**src/rtl/param_seq_core.sv**
```systemverilog
// Four-phase sequenced ALU core: fetch operands (T=1), execute (T=2), write back (T=3).
// A small general register file is preloadable from the host while the core is idle.
module param_seq_core #(
    parameter int unsigned WIDTH = 4,
    parameter int unsigned NREGS = 3,
    parameter int unsigned AW    = $clog2(NREGS)
) (
    input  logic             clk,
    input  logic             rst,
    input  logic             E,
    input  logic             cmd_valid,
    output logic             cmd_ready,
    input  logic [2:0]       cmd_op,
    input  logic [AW-1:0]    cmd_src_a,
    input  logic [AW-1:0]    cmd_src_b,
    input  logic [AW-1:0]    cmd_dst,
    input  logic             init_we,
    input  logic [AW-1:0]    init_addr,
    input  logic [WIDTH-1:0] init_data,
    output logic [1:0]       T,
    output logic             busy,
    output logic [WIDTH-1:0] outr,
    output logic             done,
    output logic             flag_z,
    output logic             flag_c,
    output logic             err
);

    typedef enum logic [1:0] {
        StIdle  = 2'd0,
        StRead  = 2'd1,
        StExec  = 2'd2,
        StWrite = 2'd3
    } state_e;

    state_e           state_q, state_d;
    logic [WIDTH-1:0] regs_q [NREGS];
    logic [WIDTH-1:0] dr1_q, dr2_q, ac_q, outr_q;
    logic [2:0]       op_q;
    logic [AW-1:0]    src_a_q, src_b_q, dst_q;
    logic             fz_q, fc_q, done_q, err_q;

    logic             accept, cmd_legal, init_ok;
    logic [WIDTH:0]   sum;
    logic [WIDTH-1:0] alu_res;
    logic             alu_c;

    assign cmd_ready = (state_q == StIdle) && E;
    assign accept    = cmd_valid && cmd_ready;
    assign cmd_legal = (32'(cmd_src_a) < NREGS) && (32'(cmd_src_b) < NREGS)
                    && (32'(cmd_dst) < NREGS);
    assign init_ok   = init_we && E && (state_q == StIdle) && (32'(init_addr) < NREGS);

    assign T      = state_q;
    assign busy   = (state_q != StIdle);
    assign outr   = outr_q;
    assign flag_z = fz_q;
    assign flag_c = fc_q;
    // Pulses are masked while stalled so a stall never shows a completion.
    assign done   = done_q && E;
    assign err    = err_q && E;

    always_comb begin
        state_d = state_q;
        case (state_q)
            StIdle:  if (accept && cmd_legal) state_d = StRead;
            StRead:  state_d = StExec;
            StExec:  state_d = StWrite;
            StWrite: state_d = StIdle;
            default: state_d = StIdle;
        endcase
    end

    always_ff @(posedge clk or posedge rst) begin
        if (rst) begin
            state_q <= StIdle;
        end else if (E) begin
            state_q <= state_d;
        end
    end

    assign sum = {1'b0, dr1_q} + {1'b0, dr2_q};

    always_comb begin
        alu_res = '0;
        alu_c   = 1'b0;
        case (op_q)
            3'd0: begin
                alu_res = sum[WIDTH-1:0];
                alu_c   = sum[WIDTH];
            end
            3'd1: begin
                alu_res = dr1_q - dr2_q;
                alu_c   = (dr1_q < dr2_q);
            end
            3'd2: alu_res = dr1_q & dr2_q;
            3'd3: alu_res = dr1_q | dr2_q;
            3'd4: alu_res = dr1_q ^ dr2_q;
            3'd5: begin
                alu_res = {dr1_q[WIDTH-2:0], 1'b0};
                alu_c   = dr1_q[WIDTH-1];
            end
            3'd6: begin
                alu_res = {1'b0, dr1_q[WIDTH-1:1]};
                alu_c   = dr1_q[0];
            end
            default: alu_res = dr1_q;
        endcase
    end

    always_ff @(posedge clk or posedge rst) begin
        if (rst) begin
            for (int unsigned i = 0; i < NREGS; i++) regs_q[i] <= '0;
            dr1_q   <= '0;
            dr2_q   <= '0;
            ac_q    <= '0;
            outr_q  <= '0;
            op_q    <= '0;
            src_a_q <= '0;
            src_b_q <= '0;
            dst_q   <= '0;
            fz_q    <= 1'b0;
            fc_q    <= 1'b0;
            done_q  <= 1'b0;
            err_q   <= 1'b0;
        end else begin
            done_q <= 1'b0;
            err_q  <= 1'b0;
            if (E) begin
                case (state_q)
                    StIdle: begin
                        // Preload lands on the same edge as accept, so T=1 sees it.
                        if (init_ok) regs_q[init_addr] <= init_data;
                        if (accept) begin
                            if (cmd_legal) begin
                                op_q    <= cmd_op;
                                src_a_q <= cmd_src_a;
                                src_b_q <= cmd_src_b;
                                dst_q   <= cmd_dst;
                            end else begin
                                err_q <= 1'b1;
                            end
                        end
                    end
                    StRead: begin
                        dr1_q <= regs_q[src_a_q];
                        dr2_q <= regs_q[src_b_q];
                    end
                    StExec: begin
                        ac_q <= alu_res;
                        fz_q <= (alu_res == '0);
                        fc_q <= alu_c;
                    end
                    StWrite: begin
                        regs_q[dst_q] <= ac_q;
                        outr_q        <= ac_q;
                        done_q        <= 1'b1;
                    end
                    default: ;
                endcase
            end
        end
    end

endmodule

```
**config.mk**
```make
export PLATFORM = ihp-sg13g2
export DESIGN_NAME = param_seq_core
export DESIGN_NICKNAME = d
export VERILOG_FILES = /design/src/rtl/param_seq_core.sv
export SDC_FILE = /design/constraint.sdc
export NUM_CORES = 1
export LEC_CHECK = 0
export ABC_AREA = 1
export BUFFER_PORTS_ARGS = -buffer_cell sg13g2_buf_4
export CORE_MARGIN = 22
export CORE_UTILIZATION = 42
export DETAILED_ROUTE_END_ITERATION = 16
export PLACE_DENSITY = 0.63
export SKIP_LAST_GASP = 1
export SYNTH_ARGS = -nofsm -noshare
export SYNTH_HDL_FRONTEND = slang
export SYNTH_SLANG_ARGS = --single-unit
```
**constraint.sdc**
```tcl
create_clock -name clk -period 1.6 [get_ports clk]
set_clock_uncertainty 0.15 [all_clocks]
set_input_delay 0.16 -clock clk [delete_from_list [all_inputs] [get_ports clk]]
set_output_delay 0.16 -clock clk [all_outputs]
set_load 0.02 [all_outputs]
```
==> results.txt, run 1 <==
First element of the critical path: T[1]. The number of violations of the max-capacitance limit is 0. The final count of negative-setup-slack endpoints is 0, and the wire length of the first global-routing pass is 14.9 mm.

In this run the power density over the cells is 799 nW/um^2. After global routing the overflow that remains totals 0. At the later pin of the worst-skew pair, clock insertion delay measures 0.23 ns. Before antenna repair, the detailed router went through 4 iterations. The maximum clock path buffer count is 2, and the post-detailed-route wirelength per cell is 22.4 um.

The path class of the tightest hold or removal check is in2reg. The detailed router's first-iteration violation count is 145. The logs give 2210 sq um for the area of the multi-input gates and 5.99% for the total track usage. The run gives 22300 sq um as the die area. Setup slack on the critical path of the routed design comes to 0.181 ns. The critical path is of the reg2reg type. The number of clock buffers added by TritonCTS is 9. For this run, the leading register cell type out of synthesis is dfrbpq_1. The logs give 2458 for the number of global-route vias before repair and 0.350 uW for the reported leakage power. Along the worst path, the maximum fanout reaches 8.

The post-CTS clock slew at the launch and capture registers of the worst setup and hold paths is 0.05 ns, and the max-slew violation total from the final report is 0. TritonCTS built the clock tree. The tools report the launch instance of the worst min-delay path as cmd_valid. The number of well taps is 0.

Entering global routing, the biggest net connects 9 pins. In this run the horizontal extent of the chip is 149 um. The tools report the number of nets with antenna violations after detailed routing as 0. Summing the sequential cell areas from Yosys gives 45.3% of the chip area. The tools report the number of remaining DRC errors as 0. STA classifies the critical path endpoint as a flip-flop.

The fraction of layout cells with a size suffix above 1 was 17.1%; the final hold violation count was 0. For the finished layout, the period the worst path requires is 1.42 ns. The floorplan has 27 rows. After detailed routing, the number of vias per cell comes to 5.99. The flow ran to the end, and the final reports show no timing, DRC or antenna violations. Wires add up to 9.17 mm. The number of inserted filler cells in the final layout is 641. The final critical path takes up 88.7% of the cycle. IR analysis of the VDD net gives a maximum drop of 8580 uV. At the worst endpoint, the required time is 1.54 ns. The total of flip-flops plus latches after synthesis is 43. The congestion estimate from routability-driven global placement came to 0.528. Once the clock tree was built, the setup fixing pass inserted 0 buffers. From synthesis to final layout, the design area changed by 18.5%. Cells fill 51.5% of the core in the end. Final hold analysis gives a worst-case slack of 0.0320 ns.

The run gives 427 as the number of nets in the layout. In this run the tool buffered the top-level ports with 31 buffer cells. The maximum achievable frequency came out at 0.705 GHz. Setup repair after global routing left no endpoint under its margin. The arrival time of the worst setup path was 1.36 ns. 32 I/O pins were placed.

The run gives 10700 sq um as the core outline area. Critical register-to-register path startpoint: T[1]. Registers take 2110 sq um.

Buffer type at the clock tree root: buf_4. The logs give 0 for the final antenna diode count and 43 for the clock net sink count. The initial antenna violation count is 0, and the number of different library cells in the post-synthesis netlist is 28. The worst pin sits at a relative slew slack of 86.4%. The count of synthesis-stage warnings from yosys is 1. Across all layers, the routed design uses 2454 vias. Counting every instance in the synthesized netlist gives 342.

Summed over all nets, the half-perimeter wirelength after detailed placement is 7.31 mm. In this run the vertical extent of the chip is 149 um. CTS built an H-tree with a depth of 3.

The cell area that synthesis handed to floorplanning was 4650 sq um. Type of element launching the critical path: a flip-flop. The average instance in the mapped netlist occupies 13.6 sq um. For the pin with the worst max-slew slack, the measured transition is 0.340 ns. The sum of negative setup slack is 0 ns. The tools report the initial core utilization as 43.5%. The logs give 0 for the max-fanout violation count and 362 for the net count after synthesis. At the placement stage, the worst setup path has a slack of 0.221 ns.
[critical path, stage by stage (launching register included)]
cell and delay (ns):
dfrbpq_1 0.28, nand2_2 0.14, nor3_1 0.28, o21ai_1 0.28
o21ai_1 0.15
[per-stage QoR]
stage,cells,cell area (sq um),total power (uW)
2_1_floorplan,342,4650,3400
4_1_cts,410,5500,4430
6_report,410,5500,4400
5_1_grt,410,5500,4700
3_3_place_gp,386,5180,3920
3_5_place_dp,386,5180,3930
[metal layers]
metal   track usage [%]  vias to the layer above  share of wire (%)  wire [um]
Metal3             10.4                       52                 49       4460
Metal2             13.9                     1108                 49       4460
Metal5                0                        -                  0          0
Metal4                0                        0                2.7        249
Metal1                -                     1294                  -          -
[sequential cells by signal, summed over array words and instances (netlist names), 3 cells and up]
signal and cells:
ac_q 4, dr1_q 4, dr2_q 4, op_q 3, outr 4, regs_q 12
[layout by cell type (no fill, tap or decap), drive strengths merged]
cell and count:
mux2 2, nand3 24, nor2b 9, and2 1, nor3 8, o21ai 36
nor2 38, xnor2 1, buf 56, xor2 2, nand2b 8, a21oi 29
a21o 1, dfrbpq 43, nand2 68, and3 1, inv 55, a22oi 18
dlygate4sd3 10
[cells in the mapped netlist, types with 2 or more instances]
master	count	share of area, %
inv_1	43	5.0
nor3_2	4	1.4
a22oi_1	18	4.2
nand2b_2	2	0.62
dfrbpq_1	43	45
nor3_1	4	0.78
a21oi_1	29	5.7
nand2_2	8	1.9
xor2_1	2	0.62
nand2b_1	6	1.2
nor2_2	6	1.4
o21ai_1	36	7.0
nor2b_1	8	1.6
nor2_1	32	5.0
inv_2	5	0.78
nand3_1	24	4.7
mux2_1	2	0.78
nand2_1	60	9.4
[power breakdown]
part / total (uW) / switching [uW] / internal (uW)
Sequential: 2380 / 292 / 2090
Clock: 466 / 249 / 216
Combinational: 1550 / 935 / 618
[final cells by class]
class                           instances  share of cell area, %
Clock buffer                            9                   2.37
Clock inverter                          5                  0.494
Inverter                               50                   5.44
Multi-Input combinational cell        246                   40.1
Sequential cell                        43                   38.3
Timing Repair Buffer                   57                   13.3
[path summary, 6_finish.rpt]
check	endpoint	slack, ns	cells after the start
setup reg to reg	regs_q[1]	0.18	4
hold reg to reg	regs_q[7]	0.14	2
hold / removal	err_q	0.03	3
min in group asynchronous	op_q[1]	0.11	3
max in group asynchronous	regs_q[11]	0.87	4
setup / recovery	regs_q[1]	0.18	4
[kinds of logic after synthesis]
| logic type | count (synthesis) | synth area share [%] |
|---|---|---|
| XOR/XNOR | 3 | 0.937 |
| AO/OA/AOI/OAI | 84 | 17.2 |
| multiplexers | 2 | 0.781 |
| buffers and inverters | 53 | 7.11 |
| flip-flops | 43 | 45.3 |
| AND/OR/NAND/NOR | 157 | 28.6 |
[what timing repair did]
action,in CTS,in global routing
hold buffers,10,0
resized for setup,0,0
endpoints found under the hold margin,10,0
Power figures use the tool's default switching activity.
==> run 2, diff against run 1 <==
--- a/config.mk
+++ b/config.mk
@@ -5,12 +5,12 @@
 export SDC_FILE = /design/constraint.sdc
 export NUM_CORES = 1
 export LEC_CHECK = 0
-export ABC_AREA = 1
 export BUFFER_PORTS_ARGS = -buffer_cell sg13g2_buf_4
 export CORE_MARGIN = 22
 export CORE_UTILIZATION = 42
 export DETAILED_ROUTE_END_ITERATION = 16
 export PLACE_DENSITY = 0.63
+export SETUP_SLACK_MARGIN = 0.02
 export SKIP_LAST_GASP = 1
 export SYNTH_ARGS = -nofsm -noshare
 export SYNTH_HDL_FRONTEND = slang
==> run 2 against run 1 <==
  * Final cell count fell by 11%
  * Sequential cell count did not move
  * Power rose by 4.1%
  * Critical endpoint is now ac_q[3]
  * Highest routed layer unchanged
==> results.txt, run 2 <==
The H-tree level count is 3 (unchanged), and the fraction of power spent switching nets is 32.6% (-0.93 points). The worst-case reg-to-reg path depth is 7 (+3), and the synthesis-to-finish area growth is 16.8%. For the final core utilization, the log shows 50.6% (-0.93 points). The vertical extent of the die came out at 149 um (about the same).

Proportion of power drawn by combinational gates: 36.3% (+1.0 points). The shortest clock period the worst path allows after layout works out to 1.40 ns (-0.0239 ns). The biggest area consumer among synthesized cells is dfrbpq_1. The sum of negative setup slack was 0 ns (unchanged); the fraction of the yosys area taken by sequential cells was 45.3% (about the same). The post-layout instance count excluding filler cells came out at 366 (-11%). The tools report the overflow left after global routing as 0 (unchanged). The worst setup path is of the reg2reg kind. The required time of the critical path is 1.57 ns (+0.03 ns).

The tools report the net switching power of the design as 1490 uW (+1.2%). The gate count after technology mapping was 296 (-13%). Post-placement cell count: 338 (-12%). The fraction of post-synthesis cell area in the top cell type by area came out at 45.3% (about the same). The logs give 2277 (-7.2%) for the total via count in the routed design and 0 (unchanged) for the number of violations of the max-capacitance limit. The register with the most flip-flops is regs_q. The max-fanout violation count came out at 0 (unchanged). The sum of Metal4 wire segment lengths after detailed routing was 182 um (-27%); the core outline area was 10700 sq um (+0.46%). Number of placed I/O pins: 32 (unchanged).

The endpoint of the worst setup timing path is ac_q[3]. The total routed wirelength was 9.05 mm (-1.4%). The post-synthesis instance area was 4650 sq um (about the same); the number of buffers inserted by port buffering was 31 (unchanged). The routability-driven placement congestion ratio was 0.536 (+1.5%); the net count after synthesis was 316 (-13%). The sequential group share of total power is 53.5% (-0.6 points), and the flip-flop count of the largest register, all copies and words added is 12 (unchanged). In the post-synthesis netlist, the biggest area contributors are dfrbpq_1 (45%), o21ai_1 (9.2%), nand2_1 (6.2%). The clock network latency to the later pin of the worst-skew pair was 0.23 ns (about the same). The internal power was 3090 uW (+5.5%); the clock net sink count was 43 (unchanged).

TritonCTS built the clock tree. Number of inserted filler cells in the final layout: 629 (-1.9%). The post-detailed-route via-to-cell ratio works out to 6.22 (+3.9%).

The flow ran to the end, and the final reports show no timing, DRC or antenna violations. The share of the cycle needed by the critical path after routing is 87.2% (-1.5 points). Number of gates resized after CTS: 0 (unchanged). The first element of the critical path is dr1_q[1]. STA classifies the critical path startpoint as a flip-flop. The pin count of the biggest net entering global routing is 9 (unchanged), and the number of different library cells in the post-synthesis netlist is 34 (+21%).

The logs give 10.1% (-0.5 points) for the proportion of power drawn by the clock network and 383 (-10%) for the number of nets in the layout. For the wire length on Metal3, the log shows 4.19 mm (-6.2%). The buffer type at the clock tree root is buf_4.

The initial antenna violation count was 0 (unchanged); the wire length of the first global-routing pass was 14.6 mm (-2.2%). The horizontal die dimension works out to 149 um (about the same). The arrival time of the worst setup path was 1.36 ns (about the same).

In this run the top signal layer used is Metal4. Setup repair after global routing left no endpoint under its margin. Count of synthesis-stage warnings from yosys: 1 (unchanged). The number of nets with antenna violations after detailed routing was 0 (unchanged). For the half-perimeter wire length after detailed placement, the log shows 7.06 mm (-3.5%).

The fraction of layout cells with a size suffix above 1 was 13.4% (-3.7 points). For the slack of the worst reg-to-reg path, the log shows 0.20 ns (+0.02 ns). The tightest hold margin was 0.0569 ns (+0.0249 ns); the post-CTS clock slew at the launch and capture registers of the worst setup and hold paths was 0.05 ns (about the same). Among all cell types in the netlist, the one instantiated most often is o21ai_1.

The post-detailed-route wirelength per cell is 24.7 um (+10%), and the power per cell area is 843 nW/um^2 (+5.5%). In the layout the commonest cells are o21ai_1 (47), dfrbpq_1 (43), nand2_1 (40), buf_4 (40), buf_1 (28). The highest net fanout along the worst path came out at 7 (-1). For the number of global-route vias before repair, the log shows 2372 (-3.5%).

The maximum clock path buffer count is 2 (unchanged). The max-slew headroom at the worst pin is 88.2% (+1.8 points). The run gives 0 (unchanged) as the final count of negative-setup-slack endpoints.

The worst setup path is captured at a flip-flop. The routed length on Metal2 is 4.68 mm (+4.8%), and the total CTS buffers is 9 (unchanged). Total of flip-flops plus latches after synthesis: 43 (unchanged).

In this run the critical register-to-register path is captured at ac_q[3]. The initial core utilization was 43.3% (-0.16 points). Maximum achievable frequency: 0.717 GHz (+1.7%). The synthesized area per cell works out to 15.7 sq um (+16%).

The final antenna diode count is 0 (unchanged). The run gives 4 (unchanged) as the number of iterations in the first detailed-routing pass. For the total track usage, the log shows 5.92% (-0.070 points). For this run, the leading register cell type out of synthesis is dfrbpq_1. The number of rows in the core area came out at 27 (unchanged). The commonest non-fill, non-tap cell in the layout was o21ai_1. Counting instances in the post-synthesis netlist gives the leading cell types as o21ai_1 (47), dfrbpq_1 (43), nand2_1 (40). Detailed router's first-iteration violation count: 111 (-23%). The maximum vdd ir drop was 14800 uV (+72%); the max-slew violation total from the final report was 0 (unchanged). The number of remaining DRC errors is 0 (unchanged). For the final hold violation count, the log shows 0 (unchanged). Slew at the pin with the worst max-slew slack: 0.295 ns (-0.0448 ns). The number of well taps was 0 (unchanged). The startpoint identified for the worst register-to-register timing path is dr1_q[1].

The tightest min-delay check is of the in2reg type. The tools report the total power as 4580 uW (+4.1%). The logs give 22300 sq um (about the same) for the die area and 0.362 uW (+3.3%) for the reported leakage power.
-- run 2: cells by family after synthesis --
group / Yosys count / synth area share [%]
AND/OR/NAND/NOR: 108 / 20.1
XOR/XNOR: 6 / 1.87
multiplexers: 15 / 5.85
flip-flops: 43 / 45.3
buffers and inverters: 35 / 7.80
AO/OA/AOI/OAI: 89 / 19.1
-- run 2: per-layer routing --
layer   vias to the layer above  track usage, %
Metal1                     1207               -
Metal4                        0               0
Metal2                     1041            14.5
Metal3                       29            9.73
Metal5                        -               0
-- run 2: power by group through the flow --
| stage | combinational, uW | clock (uW) | sequential, uW |
|---|---|---|---|
| after floorplan | 1380 | 0 | 2330 |
| after global placement | 1620 | 0 | 2470 |
| after detailed placement | 1620 | 0 | 2480 |
| after CTS | 1650 | 475 | 2460 |
| after global routing | 1850 | 518 | 2510 |
| final | 1660 | 464 | 2450 |
-- run 2: metrics by stage --
step / cell area (sq um) / setup slack [ns]
4_1_cts: 5430 / 0.215
3_5_place_dp: 5040 / 0.236
5_1_grt: 5430 / 0.0707
6_report: 5430 / 0.205
2_1_floorplan: 4650 / 0.268
3_3_place_gp: 5040 / 0.229
-- run 2: how the worst min path moves through the flow --
stage          startpoint  endpoint  slack, ns  cells past startpoint
6_report                E     err_q       0.06                      4
5_1_grt                 E     err_q       0.05                      4
4_1_cts                 E     err_q       0.05                      4
3_5_place_dp      outr[0]   outr[0]       0.13                      2
3_3_place_gp       flag_z    flag_z       0.14                      2
2_1_floorplan   cmd_op[0]   op_q[0]       0.11                      2
-- run 2: final cells by class --
type | instances | area, sq um | share of cell area, %
clock buffers | 9 | 131 | 2.41
clock inverters | 5 | 27.2 | 0.501
inverters | 17 | 94.3 | 1.74
multi-input cells | 218 | 2180 | 40.2
flip-flops and latches | 43 | 2110 | 38.8
repair buffers | 74 | 891 | 16.4
-- run 2: critical path, stage by stage, from the launching register on --
cell and delay (ns):
dfrbpq_1 0.27, a22oi_1 0.13, o21ai_1 0.14, and2_1 0.12, a22oi_1 0.08, xnor2_1 0.12, o21ai_1 0.15, mux2_1 0.13
-- run 2: what timing repair did --
action,4_1_cts,5_1_grt
hold buffers,14,0
setup buffers,0,0
hold endpoints to repair,16,0
